===== src/rtl/pwm_fade_pkg.sv =====
// Shared types and helpers for the PWM fade sequencer.
// Optional feature macro: PWM_FADE_GAMMA_EN (adds a perceptual gamma map on
// committed duties; valid for DW=8 only).
package pwm_fade_pkg;

  localparam int DW_DEF = 8;

  typedef enum logic [1:0] {
    IDLE = 2'd0,
    WAIT = 2'd1,
    STEP = 2'd2,
    PEND = 2'd3
  } state_e;

`ifdef PWM_FADE_GAMMA_EN
  // Squared-law map with round-up: 0->0, 1->1, 0x80->0x40, 0xFF->0xFF.
  // The largest intermediate (0xFF*0xFF + 0xFF) still fits in 16 bits.
  function automatic logic [7:0] gamma8(input logic [7:0] w);
    logic [15:0] sq;
    sq = (16'(w) * 16'(w)) + 16'd255;
    return sq[15:8];
  endfunction
`endif

endpackage


===== src/rtl/pwm_fade_step.sv =====
// Combinational saturating step unit: moves cur toward tgt by at most step.
// Sums and differences are formed one bit wider than DW so a large step
// can never wrap past the target.
module pwm_fade_step
  import pwm_fade_pkg::*;
#(
  parameter int DW = DW_DEF
) (
  input  logic [DW-1:0] cur,
  input  logic [DW-1:0] tgt,
  input  logic [DW-1:0] step,
  output logic [DW-1:0] nxt
);

  logic [DW:0] up_sum_s;
  logic [DW:0] dn_diff_s;

  // Next working value, clamped to the target in either direction.
  always_comb begin
    up_sum_s  = {1'b0, cur} + {1'b0, step};
    dn_diff_s = {1'b0, cur} - {1'b0, step};
    nxt       = cur;
    if (step == {DW{1'b0}}) begin
      nxt = cur;
    end else if (tgt > cur) begin
      if (up_sum_s >= {1'b0, tgt}) begin
        nxt = tgt;
      end else begin
        nxt = up_sum_s[DW-1:0];
      end
    end else if (tgt < cur) begin
      // A borrow in the top bit means we stepped below zero: clamp.
      if (dn_diff_s[DW] || (dn_diff_s[DW-1:0] <= tgt)) begin
        nxt = tgt;
      end else begin
        nxt = dn_diff_s[DW-1:0];
      end
    end else begin
      nxt = cur;
    end
  end

endmodule


===== src/rtl/pwm_fade_sequencer.sv =====
// PWM fade sequencer: ramps per-channel working duties toward their targets
// one step per tick and commits them to the PWM generator only on a period
// boundary. One step unit is time-shared across channels.
// Optional feature macro: PWM_FADE_GAMMA_EN (gamma-mapped commit values;
// settle/busy/done always use the linear working values).
module pwm_fade_sequencer
  import pwm_fade_pkg::*;
#(
  parameter int NUM_CH  = 4,
  parameter int DW      = DW_DEF,
  parameter int PRESC_W = 16
) (
  input  logic                 clk,
  input  logic                 rst,
  input  logic                 enable_i,
  input  logic [NUM_CH*DW-1:0] target_i,
  input  logic [DW-1:0]        step_i,
  input  logic [PRESC_W-1:0]   rate_div_i,
  input  logic                 period_end_i,
  output logic [NUM_CH*DW-1:0] duty_o,
  output logic                 busy_o,
  output logic                 done_o
);

  localparam int CH_W = (NUM_CH > 1) ? $clog2(NUM_CH) : 1;

  state_e               state_r;
  state_e               state_nxt_s;
  logic [PRESC_W-1:0]   presc_r;
  logic [PRESC_W-1:0]   presc_nxt_s;
  logic [CH_W-1:0]      ch_r;
  logic [CH_W-1:0]      ch_nxt_s;
  logic [DW-1:0]        working_r [NUM_CH];
  logic                 step_we_s;
  logic                 commit_s;
  logic                 settled_s;
  logic [DW-1:0]        cur_s;
  logic [DW-1:0]        tgt_s;
  logic [DW-1:0]        nxt_s;
  logic [NUM_CH*DW-1:0] commit_val_s;

  // Select the channel currently being stepped; target is sampled live.
  always_comb begin
    cur_s = working_r[ch_r];
    tgt_s = target_i[ch_r*DW +: DW];
  end

  pwm_fade_step #(.DW(DW)) u_step (
    .cur  (cur_s),
    .tgt  (tgt_s),
    .step (step_i),
    .nxt  (nxt_s)
  );

  // Settled when every working value equals its target, before any gamma.
  always_comb begin
    settled_s = 1'b1;
    for (int n = 0; n < NUM_CH; n++) begin
      settled_s = settled_s & (working_r[n] == target_i[n*DW +: DW]);
    end
  end

  // Value presented to the PWM generator at commit time.
  always_comb begin
    commit_val_s = {(NUM_CH*DW){1'b0}};
    for (int n = 0; n < NUM_CH; n++) begin
`ifdef PWM_FADE_GAMMA_EN
      commit_val_s[n*DW +: DW] = gamma8(working_r[n]);
`else
      commit_val_s[n*DW +: DW] = working_r[n];
`endif
    end
  end

  // Next-state logic: prescaler ticks in WAIT, channel sweep in STEP,
  // commit on the period boundary in PEND; disable aborts to IDLE.
  always_comb begin
    state_nxt_s = state_r;
    presc_nxt_s = presc_r;
    ch_nxt_s    = ch_r;
    step_we_s   = 1'b0;
    commit_s    = 1'b0;
    if (!enable_i) begin
      state_nxt_s = IDLE;
      presc_nxt_s = {PRESC_W{1'b0}};
      ch_nxt_s    = {CH_W{1'b0}};
    end else begin
      case (state_r)
        IDLE: begin
          state_nxt_s = WAIT;
          presc_nxt_s = {PRESC_W{1'b0}};
        end
        WAIT: begin
          if (presc_r == rate_div_i) begin
            state_nxt_s = STEP;
            presc_nxt_s = {PRESC_W{1'b0}};
            ch_nxt_s    = {CH_W{1'b0}};
          end else begin
            presc_nxt_s = presc_r + PRESC_W'(1);
          end
        end
        STEP: begin
          step_we_s = 1'b1;
          if (ch_r == CH_W'(NUM_CH - 1)) begin
            state_nxt_s = PEND;
            ch_nxt_s    = {CH_W{1'b0}};
          end else begin
            ch_nxt_s = ch_r + CH_W'(1);
          end
        end
        PEND: begin
          if (period_end_i) begin
            commit_s    = 1'b1;
            state_nxt_s = WAIT;
          end else begin
            state_nxt_s = PEND;
          end
        end
        default: begin
          state_nxt_s = IDLE;
          presc_nxt_s = {PRESC_W{1'b0}};
          ch_nxt_s    = {CH_W{1'b0}};
        end
      endcase
    end
  end

  // FSM, prescaler and channel index registers.
  always_ff @(posedge clk) begin
    if (rst) begin
      state_r <= IDLE;
      presc_r <= {PRESC_W{1'b0}};
      ch_r    <= {CH_W{1'b0}};
    end else begin
      state_r <= state_nxt_s;
      presc_r <= presc_nxt_s;
      ch_r    <= ch_nxt_s;
    end
  end

  // Working duties: one channel written per STEP cycle, held otherwise.
  always_ff @(posedge clk) begin
    if (rst) begin
      for (int n = 0; n < NUM_CH; n++) begin
        working_r[n] <= {DW{1'b0}};
      end
    end else if (step_we_s) begin
      working_r[ch_r] <= nxt_s;
    end
  end

  // Committed duties and handshake flags, updated only at commit.
  always_ff @(posedge clk) begin
    if (rst) begin
      duty_o <= {(NUM_CH*DW){1'b0}};
      busy_o <= 1'b0;
      done_o <= 1'b0;
    end else if (commit_s) begin
      duty_o <= commit_val_s;
      busy_o <= ~settled_s;
      done_o <= busy_o & settled_s;
    end else begin
      done_o <= 1'b0;
    end
  end

endmodule


===== config.mk =====
export PLATFORM = ihp-sg13g2
export DESIGN_NAME = pwm_fade_sequencer
export DESIGN_NICKNAME = d
export VERILOG_FILES = /design/src/rtl/pwm_fade_pkg.sv /design/src/rtl/pwm_fade_step.sv /design/src/rtl/pwm_fade_sequencer.sv
export SDC_FILE = /design/constraint.sdc
export NUM_CORES = 1
export LEC_CHECK = 0
export BUFFER_PORTS_ARGS = -buffer_cell sg13g2_buf_2
export CAP_MARGIN = 20
export CORE_MARGIN = 20
export CORE_UTILIZATION = 45
export CTS_BUF_LIST = sg13g2_buf_16
export DETAILED_ROUTE_END_ITERATION = 16
export GPL_ROUTABILITY_DRIVEN = 0
export GPL_TIMING_DRIVEN = 0
export SLEW_MARGIN = 20
export SYNTH_ARGS = -nofsm -noshare
export SYNTH_HDL_FRONTEND = slang
export SYNTH_SLANG_ARGS = --single-unit

===== constraint.sdc =====
create_clock -name clk -period 2.85 [get_ports clk]
set_input_delay 0.1425 -clock clk [delete_from_list [all_inputs] [get_ports clk]]
set_output_delay 0.1425 -clock clk [all_outputs]
set_load 0.02 [all_outputs]

==> metrics list, run 1 <==
* Total negative slack for setup checks: 0 ps
* Placeable core region: 0.0268 sq mm
* Sequential-to-total area share from yosys stat: 35.0%
* Number of DRC markers after the initial detailed-route iteration: 389
* HPWL reported at the end of detailed placement: 24500 microns
* Final Skew: approximately 15 ps
* Number of buffers added on ports: 87
* Instance count of the mapped netlist: 865
- Counting the buffers created by CTS gives 17.
* Number of H-tree levels: 4
- Maximum net fanout on the critical path: 5
* Remaining number of nets flagged by the antenna check after routing: 0
* Via total after detailed routing: 6803
- Cells taking the most area after synthesis: sg13g2_dfrbpq_1 35%, sg13g2_xnor2_1 6.4%, sg13g2_nand2_1 6.3%
- The tightest min-delay check is of the input pin to register type.
- The first TritonRoute pass finished after 4 iterations.
* Number of standard-cell rows in the floorplan: 43
- Endpoint arrival time on the critical path: 2830 ps
- Required time reported for the critical path endpoint: about 3000 ps
- From synthesis to final layout, the design area changed by 23.3%.
- Starting Density: 46.0%
- Pwr per Cell Area: 211 mW/mm^2
- Most instantiated flip-flop cell in the synthesis netlist: sg13g2_dfrbpq_1
* Syn Area/Cell: approximately 14 sq um
- The repair_antennas step left the layout with diodes totalling 0.
- Measured slew at the worst slew-check pin: 362 ps
- Via count of the first global-routing pass: around 6700
- For the worst-skew pair, the clock arrives at the later sink with an insertion delay of 220 ps.
- For this run, the total global-route usage over all layers was measured as 9.35%.
- Summed over all layers, the global routing overflow is 0.
- Clock tree from TritonCTS: built
- Die span in y: between 200 and 250 microns
* Fraction of post-synthesis cell area in the top cell type by area: between 30% and 40%
* Final setup violation count: 0
* Floorplan die width: 206 microns
* Share of the core filled with cells: 56.7%
- 94 I/O pins were placed.
- Number of antenna violations at the first check in global routing: 0
- Headroom to the max-slew limit came out at 85.6%.
- Total leakage power: between 700 and 800 nW
* Peak supply drop: 0.00730 V
- Post-route DRC violation count: 0
- The run finished, with violations left.
- Dividing the detail-routed wire length by the instance count gives about 26 microns.
* Synth cell types: 39
- At the end of the flow, the number of nets in the layout was 1181.
- Once routing completed, OpenROAD measured the worst setup slack at 111 ps.
* Maximum number of pins on one net before global-route repair: 17
- The worst path in the final design needs a cycle of 2740 ps, including I/O delays and setup.
* Unrepaired setup endpoints after global routing: yes
* Classification of the worst setup path: register to register
* Final routed wirelength across all metal layers: 29800 microns
- For this run, the top clock speed supported by timing is 365 MHz.
- Clock root buffer: sg13g2_buf_16
- Most frequent cells after synthesis: 107 x sg13g2_nand2_1, 88 x sg13g2_dfrbpq_1, 80 x sg13g2_o21ai_1
- Flop and latch count out of synthesis: 88
- The checks that failed: fanout limit.
* CTS clk-pin slew, worst paths: 30 ps
- Critical path endpoint category: register
- The number of hold buffers added after CTS was 0.
* Startpoint Class: register
* Worst-case setup slack after placement: -711 ps
- Count leader, synth: sg13g2_nand2_1
* Die area: around 0.042 sq mm
- The final hold violation count was 0.
- During tapcell insertion the tool placed 0 well taps.
* Fraction of layout instances using a drive strength above 1: ~16%
- Post-synthesis instance area: 0.0123 sq mm
- The synthesized design spends more area on one cell type than any other, namely sg13g2_dfrbpq_1.
- Clock sink count: approximately 90
- The number of max-fanout violations in the final report came to 1.
* Crit share post-route: 96.1%
- The first global-routing pass estimated about 45000 microns of wire.
- Max-Cap Viols: 0
* Vias per cell: between 6 and 7
- Final hold analysis gives a worst-case slack of just under 200 ps.
- For this run, the number of Yosys warnings is 1.
- The number of pins exceeding their max-slew limit in the final report is 0.
- No sink is reached through more buffers than the 2 on the longest clock path.
cell families (layout without fill, tap and decap cells):
family	Yosys count	after routing	synth area share, %
compound gates	192	192	15.2
xor+xnor	66	66	7.77
mux	26	26	6.58
buf+inv	119	294	8.36
simple gates	373	373	27.0
flops	88	88	35.0
other cells	1	88	0.0589
report_power, final:
group / switching (W) / internal [W]
clock network: 0.000395 / 0.000868
registers: 0.000000134 / 0.00167
logic: 0.000163 / 0.000114
repair_timing:
item / CTS / global route
gates resized for setup: 14 / 25
setup endpoints to repair: 31 / 32
setup buffers: 12 / 15
pin swaps: 7 / 16
per-layer routing:
metal | part of all wire, % | global-route usage [%] | routed length, microns
Metal5 | 0.15 | 0 | 46
Metal4 | 4.2 | 0.202 | 1240
Metal3 | 45 | 15.6 | 13500
Metal2 | 50 | 22.4 | 15000
cell usage in the layout, fill, tap and decap left out, types with 7 or more instances in the layout:
cell type | netlist | routed
sg13g2_xnor2_1 | 54 | 54
sg13g2_buf_2 | 10 | 107
sg13g2_tiehi | 1 | 88
sg13g2_nand3_1 | 41 | 41
sg13g2_nand3b_1 | 13 | 13
sg13g2_nor3_1 | 19 | 18
sg13g2_nor4_1 | 17 | 13
sg13g2_nor2_1 | 59 | 56
sg13g2_nor2b_1 | 17 | 16
sg13g2_a21o_1 | 8 | 8
sg13g2_dfrbpq_1 | 88 | 83
sg13g2_inv_1 | 32 | 39
sg13g2_nand4_1 | 24 | 24
sg13g2_and2_1 | 17 | 17
sg13g2_o21ai_1 | 80 | 80
sg13g2_a221oi_1 | 17 | 17
sg13g2_buf_8 | 5 | 7
sg13g2_nand2b_1 | 17 | 17
sg13g2_nand2_1 | 107 | 107
sg13g2_a22oi_1 | 9 | 9
sg13g2_buf_1 | 58 | 104
sg13g2_mux2_1 | 9 | 9
sg13g2_and3_1 | 12 | 12
sg13g2_buf_16 | 1 | 18
sg13g2_a21oi_1 | 78 | 75
sg13g2_mux4_1 | 17 | 17
sg13g2_or2_1 | 14 | 14
sg13g2_xor2_1 | 12 | 12
sg13g2_buf_4 | 12 | 17
worst max-delay path, cell delays in order, from the launching register on:
cell and delay (ps):
sg13g2_dfrbpq_2 220, sg13g2_mux4_1 300, sg13g2_buf_1 90, sg13g2_buf_1 70, sg13g2_buf_1 70, sg13g2_nor3_2 160
sg13g2_buf_1 120, sg13g2_nor3_1 40, sg13g2_or2_1 120, sg13g2_buf_2 100, sg13g2_or4_2 210, sg13g2_and4_1 90
sg13g2_a221oi_1 250, sg13g2_or3_2 180, sg13g2_a21oi_1 100, sg13g2_o21ai_1 150, sg13g2_and4_2 280, sg13g2_o21ai_1 90
final cells by class:
type / count / area, sq um
Clock inverter: 8 / 43.5
Buffer: 82 / 829
Multi-Input combinational cell: 657 / 7070
Timing Repair Buffer: 154 / 1350
Clock buffer: 17 / 771
Sequential cell: 88 / 4320
Inverter: 33 / 183
Tie cell: 88 / 639
Fill cell: 1556 / 11600
path summary, 6_finish.rpt:
path	to	start	slack (ps)	depth (start not counted)
max	working_r[1][4]	register	110	17
min	state_r[1]	period_end_i	200	4
max reg2reg	working_r[1][4]	register	110	17
min reg2reg	done_o	busy_o	300	1
flip-flops by register name, summed over array words and instances, names as in the netlist, named ones only:
| register | count |
|---|---|
| working_r | 32 |
| duty_o | 32 |
| ch_r | 2 |
| presc_r | 16 |
| done_o | 1 |
| state_r | 2 |
| busy_o | 1 |
through the flow:
stage | total power, W | cells | cell area [sq um]
floorplan | 0.00185 | 952 | 13000
global placement | 0.00193 | 1039 | 13800
detailed placement | 0.00194 | 1079 | 14000
CTS | 0.00322 | 1115 | 15000
global route | 0.00330 | 1127 | 15200
finish | 0.00322 | 1127 | 15200
(Power assumes the default switching activity.)
==> run 2, diff against run 1 <==
Settings changed: CORE_UTILIZATION 45 to 60, GPL_TIMING_DRIVEN 0 to default, PLACE_DENSITY from default to 0.83.
==> run 2 against run 1 <==
  * The run still ends with fanout limit unresolved
  * Clock skew down 8.2 ps
  * Count of clock-buffer cells in the layout unchanged
  * Clock power about the same
  * Critical path depth down 4
  * Worst hold slack worse by 89 ps
  * First-iteration DRC count up 35%
  * Power down 0.66%
  * Flip-flop and latch count unchanged
  * Register-to-register slack worse by 20 ps
  * Cell count down 5.3%
==> metrics list, run 2 (synthesis results as in run 1) <==
* Worst setup margin: 87.6 ps (was 111 ps)
* Detail-routed net length per standard cell: 26.8 microns (was 26.5 microns)
- The die outline height came to 183 microns (was 206 microns).
- The final critical-path share of the clock period came to 96.9% (was 96.1%).
* Peak supply drop: 0.00253 V (was 0.00730 V)
- Maximum number of pins on one net before global-route repair: 17 (unchanged)
* Remaining number of nets flagged by the antenna check after routing: 0 (unchanged)
- Via total after detailed routing: 7020 (was 6803)
- The total of endpoints with negative setup slack in the final report was 0 (unchanged).
* Maximum achievable frequency: 362 MHz (was 365 MHz)
* Clock sink count: 88 (unchanged)
* Clock latency at the later pin of the worst-skew pair: 210 ps (was 220 ps)
- Number of buffers inserted for hold repair after clock tree synthesis: 0 (unchanged)
- The final hold violation count came to 0 (unchanged).
- Critical path endpoint category: register (unchanged)
* Final Skew: 7.32 ps (was 15.5 ps)
* Startpoint Class: register (unchanged)
- The number of non-filler instances in the completed layout is 1067 (was 1127).
- The count of fill cells added during filler insertion is 946 (was 1556).
- Clock tree from TritonCTS: built (unchanged)
- The maximum level of the CTS H-tree came to 4 (unchanged).
* Total number of tap cells: 0 (unchanged)
- The DRC violation total after the first TritonRoute iteration came to 526 (was 389).
- The wire length of the first global-routing pass is 43400 microns (was 45100 microns).
- The die width is 183 microns (was 206 microns).
- The number of global-route vias before repair was 6419 (was 6740).
- The number of max-fanout violations in the final report is 1 (unchanged).
- Fraction of layout instances using a drive strength above 1: 12.4% (was 15.7%)
* Sum of Metal3 wire segment lengths after detailed routing: 12000 microns (was 13500 microns)
- Length of routed wiring on Metal2: 14000 microns (was 15000 microns)
- The worst path required time came to 2940 ps (about the same).
- Number of standard-cell rows in the floorplan: 37 (was 43)
- Total count of max-transition violations in the final report: 0 (unchanged)
* Maximum net fanout on the critical path: 8 (was 5)
- The register cell area after layout is 0.00431 sq mm (was 0.00432 sq mm).
- The headroom to the max-slew limit was 82.7% (was 85.6%).
* Multi-input combinational cell area: 0.00701 sq mm (was 0.00707 sq mm)
- Die area: 0.0336 sq mm (was 0.0422 sq mm)
- The maximum count of clock buffers along a single path was 2 (unchanged).
- CTS clk-pin slew, worst paths: 20 ps (was 30 ps)
* Violations in the final reports: fanout limit (unchanged)
* Remaining global-route overflow: 0 (unchanged)
- The number of buffers inserted by port buffering is 93 (was 87).
- The total track usage was 11.2% (was 9.35%).
- The number of iterations in the first detailed-routing pass was 5 (was 4).
- The worst hold path class is input pin to register (unchanged).
- Total leakage power: 428 nW (was 799 nW)
- Growth of design area from synthesis to finish: 17.1% (was 23.3%)
- The net count of the finished layout came to 1121 (was 1181).
- The number of buffers added by the clock tree synthesis step came to 17 (unchanged).
* Placeable core region: 0.0200 sq mm (was 0.0268 sq mm)
* HPWL reported at the end of detailed placement: 22200 microns (was 24500 microns)
- Result of the run: complete, but fails checks (unchanged).
- The clock root buffer master is sg13g2_buf_16 (unchanged).
- Cell count after placement: 1024 (was 1079)
* Largest registers in the final layout: duty_o (32), working_r (32), presc_r (16) (unchanged)
* Starting Density: 61.6% (was 46.0%)
- The count of boundary I/O pins came to 94 (unchanged).
- Classification of the worst setup path: register to register (unchanged)
- The arrival time at the worst endpoint came to 2850 ps (was 2830 ps).
* Number of antenna repair diodes: 0 (unchanged)
- The power density over the cells is 221 mW/mm^2 (was 211 mW/mm^2).
* Min cycle time layout: 2760 ps (was 2740 ps)
- Worst-case setup slack after placement: 38.7 ps (was -711 ps)
- Vias per cell: 6.58 (was 6.04)
- Commonest non-fill, non-tap cell in the layout: sg13g2_nand2_1
* Max-Cap Viols: 0 (unchanged)
- Number of antenna violations at the first check in global routing: 0 (unchanged)
- The routed wire length on Metal4 was 2550 microns (was 1240 microns).
- The detailed-route DRC error count came to 0 (unchanged).
- The transition time at the pin with the least slew margin was 435 ps (was 362 ps).
- Share of the core filled with cells: 72.2% (was 56.7%)
- The wire length after detailed routing is 28600 microns (was 29800 microns).
* Top library cells by usage in the layout, fill and taps aside: 107 x sg13g2_nand2_1, 97 x sg13g2_buf_2, 88 x sg13g2_tiehi, 87 x sg13g2_dfrbpq_1, 80 x sg13g2_o21ai_1 (was 107 x sg13g2_nand2_1, 107 x sg13g2_buf_2, 104 x sg13g2_buf_1, 88 x sg13g2_tiehi, 83 x sg13g2_dfrbpq_1)
-- run 2: area by class of cell --
| class | instances | area share (%) |
|---|---|---|
| multi-input combinational | 657 | 48.5 |
| sequential | 88 | 29.9 |
| timing repair buffer | 176 | 10.3 |
| clock buffer | 17 | 5.34 |
| tie | 88 | 4.42 |
| inverter | 33 | 1.26 |
| clock inverter | 8 | 0.301 |
-- run 2: power by group --
part,switching [W],internal [W]
logic,0.000156,0.000102
clock network,0.000392,0.000868
registers,0.000000570,0.00167
total,0.000549,0.00264
-- run 2: per-stage QoR --
stage	hold slack, ps	setup TNS, ps	power, W	cell area (sq um)
after floorplan	280	0	0.00185	13000
final	109	0	0.00319	14400
after global routing	109	-24.9	0.00328	14400
after CTS	97.8	0	0.00319	14300
after detailed placement	283	0	0.00193	13400
after global placement	279	0	0.00192	13400
-- run 2: path summary, 6_finish.rpt --
check | start | endpoint | slack, ps | cells past startpoint
worst max-delay path | ch_r[0] | working_r[3][1] | 90 | 13
worst min-delay path | rst | duty_o[9] | 110 | 2
worst max register to register | ch_r[0] | working_r[3][1] | 90 | 13
worst min register to register | duty_o[23] | duty_o[23] | 290 | 2
-- run 2: per-layer routing --
layer | global-route usage [%] | share of wire (%)
Metal3 | 16.6 | 42
Metal2 | 29.4 | 49
Metal5 | 0 | 0.087
Metal4 | 0.161 | 8.9
-- run 2: timing repair --
action                                  CTS  global route
resized for setup                         0             7
endpoints found under the setup margin    0            28
setup buffers                             0            18
-- run 2: critical path, stage by stage, from the launching register on --
cell	delay, ps
sg13g2_dfrbpq_1	360
sg13g2_mux4_1	430
sg13g2_xor2_1	140
sg13g2_nor4_1	400
sg13g2_o21ai_1	220
sg13g2_o21ai_1	100
sg13g2_nand2_1	190
sg13g2_nand3b_1	90
sg13g2_buf_4	110
sg13g2_nor2_2	50
sg13g2_nand3b_1	110
sg13g2_a221oi_1	180
sg13g2_buf_2	150
sg13g2_a21o_1	110
==> run 3, diff against run 2 <==
Settings changed: REMOVE_ABC_BUFFERS from default to 1.
==> run 3 against run 2 <==
  * The run still ends with fanout limit unresolved
  * Sequential share of layout area is 0.16 points higher
  * Routed wire length is 4.5% lower
  * First-iteration DRC count is 9.1% lower
  * Clock power hardly changed
  * Combinational power is 4% lower
  * Critical path depth stayed put
  * Clock skew is 1.7 ps lower
  * Flip-flop and latch count stayed put
  * Utilization is 0.35 points lower
  * Highest routed layer unchanged
==> metrics list, run 3 (synthesis results as in run 1) <==
- The initial core utilization came to 61.6% (unchanged).
* Min cycle time layout: 2670 ps (was 2760 ps)
- Peak supply drop: 0.00759 V (was 0.00253 V)
- The headroom to the max-slew limit was 77.8% (was 82.7%).
- Pwr per Cell Area: 221 mW/mm^2 (about the same)
* Final routed wirelength across all metal layers: 27300 microns (was 28600 microns)
- The most utilized layer in the global route result is Metal2 (unchanged).
* Clock sink count: 88 (unchanged)
* Critical Path Slowest Stage Cell: sg13g2_mux4_1 (unchanged)
- Largest registers in the final layout: duty_o (32), working_r (32), presc_r (16) (unchanged).
- The number of well taps is 0 (unchanged).
- The count of fill cells added during filler insertion is 960 (was 946).
- Via total after detailed routing: 6721 (was 7020)
- Final Skew: 5.59 ps (was 7.32 ps)
- Maximum net fanout on the critical path: 8 (unchanged)
- Placeable core region: 0.0200 sq mm (unchanged)
- The layout overhead on the synthesized area was 16.6% (was 17.1%).
- Cell count after placement: 1026 (was 1024)
- The worst hold path class is input pin to register (unchanged).
- The total congestion overflow came to 0 (unchanged).
* Length of routed wiring on Metal2: 14500 microns (was 14000 microns)
- Crit share post-route: 93.8% (was 96.9%)
- The wire length of the first global-routing pass is 42600 microns (was 43400 microns).
- Number of antenna repair diodes: 0 (unchanged)
* Routed length on Metal4: 1690 microns (was 2550 microns)
- The delay contributed by the slowest stage of the critical path is 380 ps (was 430 ps).
* Commonest non-fill, non-tap cell in the layout: sg13g2_nand2_1 (unchanged)
- The number of buffers inserted by port buffering is 93 (unchanged).
* Endpoint arrival time on the critical path: 2770 ps (was 2850 ps)
- Total leakage power: 429 nW (was 428 nW)
- The number of antenna violations at the first check in global routing is 0 (unchanged).
* Total Power: 0.00318 W (was 0.00319 W)
- The Metal3 usage in global routing was 15.8% (was 16.6%).
- Violations in the final reports: fanout limit (unchanged).
- Die span in y: 183 microns (unchanged)
- The setup slack of the most critical reg-to-reg path came to 180 ps (was 90 ps).
- Maximum number of pins on one net before global-route repair: 17 (unchanged)
- The clock root buffer master is sg13g2_buf_16 (unchanged).
- Required time reported for the critical path endpoint: 2950 ps (was 2940 ps)
* Critical path endpoint category: register (unchanged)
- Count of nets after finishing: 1116 (was 1121)
- The fraction of layout cells with a size suffix above 1 is 12.2% (was 12.4%).
- The number of max-fanout violations in the final report was 1 (unchanged).
* Cell with the most instances on the worst path: sg13g2_a221oi_1
- Startpoint Class: register (unchanged)
* Worst-case setup slack after placement: 43.6 ps (was 38.7 ps)
- The number of vias per cell came to 6.33 (was 6.58).
- CTS clk-pin slew, worst paths: 20 ps (about the same)
- Max-Cap Viols: 0 (unchanged)
* Number of standard-cell rows in the floorplan: 37 (unchanged)
* Cells along the critical path: mux4_1 -> xnor2_1 -> nand2_1 -> a221oi_1 -> a221oi_1 -> a22oi_1 -> a21oi_1 -> nor3_2 -> nor2_2 -> nand3b_1 -> a221oi_1 -> buf_2 -> a21o_1 (was mux4_1 -> xor2_1 -> nor4_1 -> o21ai_1 -> o21ai_1 -> nand2_1 -> nand3b_1 -> buf_4 -> nor2_2 -> nand3b_1 -> a221oi_1 -> buf_2 -> a21o_1)
* Unrepaired setup endpoints after global routing: no
* Via count of the first global-routing pass: 6445 (was 6419)
- Measured slew at the worst slew-check pin: 556 ps (was 435 ps)
- The maximum level of the CTS H-tree came to 4 (unchanged).
* Total negative slack for setup checks: 0 ps (unchanged)
* Worst hold slack: 166 ps (was 109 ps)
- Top library cells by usage in the layout, fill and taps aside: 107 x sg13g2_nand2_1, 99 x sg13g2_buf_2, 88 x sg13g2_tiehi, 86 x sg13g2_dfrbpq_1, 80 x sg13g2_o21ai_1 (was 107 x sg13g2_nand2_1, 97 x sg13g2_buf_2, 88 x sg13g2_tiehi, 87 x sg13g2_dfrbpq_1, 80 x sg13g2_o21ai_1)
- The number of buffers added by the clock tree synthesis step came to 17 (unchanged).
- The global-route Metal4 utilization was 0.350% (was 0.161%).
* Total GRT Usage: 10.9% (was 11.2%)
* Number of DRC markers after the initial detailed-route iteration: 478 (was 526)
- Total count of max-transition violations in the final report: 0 (unchanged)
- The Metal3 wire length came to 11100 microns (was 12000 microns).
* HPWL reported at the end of detailed placement: 21500 microns (was 22200 microns)
- Maximum achievable frequency: 374 MHz (was 362 MHz)
- Result of the run: complete, but fails checks (unchanged).
* Number of search-and-repair iterations in the first detailed-routing pass: 4 (was 5)
- The final hold violation count came to 0 (unchanged).
- The final worst slack came to 176 ps (was 87.6 ps).
* Remaining number of nets flagged by the antenna check after routing: 0 (unchanged)
- The clock insertion delay at the later pin of the skew report came to 210 ps (about the same).
* Final setup violation count: 0 (unchanged)
- The die width came to 183 microns (unchanged).
- Die area: 0.0336 sq mm (unchanged)
- The detailed-route DRC error count came to 0 (unchanged).
- The number of non-filler instances in the completed layout was 1062 (was 1067).
- The average wire per standard cell was 25.7 microns (was 26.8 microns).
* Count of pins on the block boundary: 94 (unchanged)
- CTS Buffer Depth: 2 (unchanged)
- Metal2 Usage GRT: 28.9% (was 29.4%)
- The TritonCTS clock tree was built (unchanged).
- Classification of the worst setup path: register to register (unchanged)
[run 3: changes by cell type in the layout (fill, tap and decap cells not counted), sizes merged]
cell  delta
buf      -5
[run 3: area by class of cell]
cell class                      instances  area (sq um)  share of cell area (%)
Timing Repair Buffer                  171          1420                    9.88
Clock buffer                           17           771                    5.36
Tie cell                               88           639                    4.44
Inverter                               33           181                    1.26
Clock inverter                          8          43.5                   0.303
Sequential cell                        88          4310                    30.0
Multi-Input combinational cell        657          7000                    48.7
[run 3: critical path, delay by kind of cell, from the launching register on]
family	cells	cell delay (ps)
flops	1	270
buf+inv	1	140
xor+xnor	1	290
mux	1	380
simple gates	4	550
compound gates	6	930
[run 3: per-stage QoR]
step	cell area, sq um	util [%]
after detailed placement	13400	67.2
final	14400	71.8
after floorplan	12100	-
after global routing	14400	71.8
after global placement	13400	67.2
after CTS	14300	71.3
[run 3: path summary, 6_finish.rpt]
| check | to | depth (start not counted) | from |
|---|---|---|---|
| worst max-delay path | working_r[3][1] | 13 | register |
| worst min-delay path | ch_r[0] | 3 | enable_i |
| worst max register to register | working_r[3][1] | 13 | register |
| worst min register to register | duty_o[18] | 2 | duty_o[18] |
[run 3: repair_timing]
action,CTS,global route
hold buffers,0,0
gates resized for setup,0,5
endpoints found under the setup margin,0,28
setup buffers,0,11
[run 3: where the power goes]
group	total, W	internal (W)	switching (W)
combinational	0.000247	0.0000983	0.000148
sequential	0.00168	0.00167	0.000000811
clock	0.00126	0.000868	0.000390
[run 3: routing by layer]
layer   part of all wire (%)  vias to the layer above
Metal5                 0.022                        -
Metal3                    41                      272
Metal2                    53                     3051
Metal4                   6.2                        2
Metal1                     -                     3396
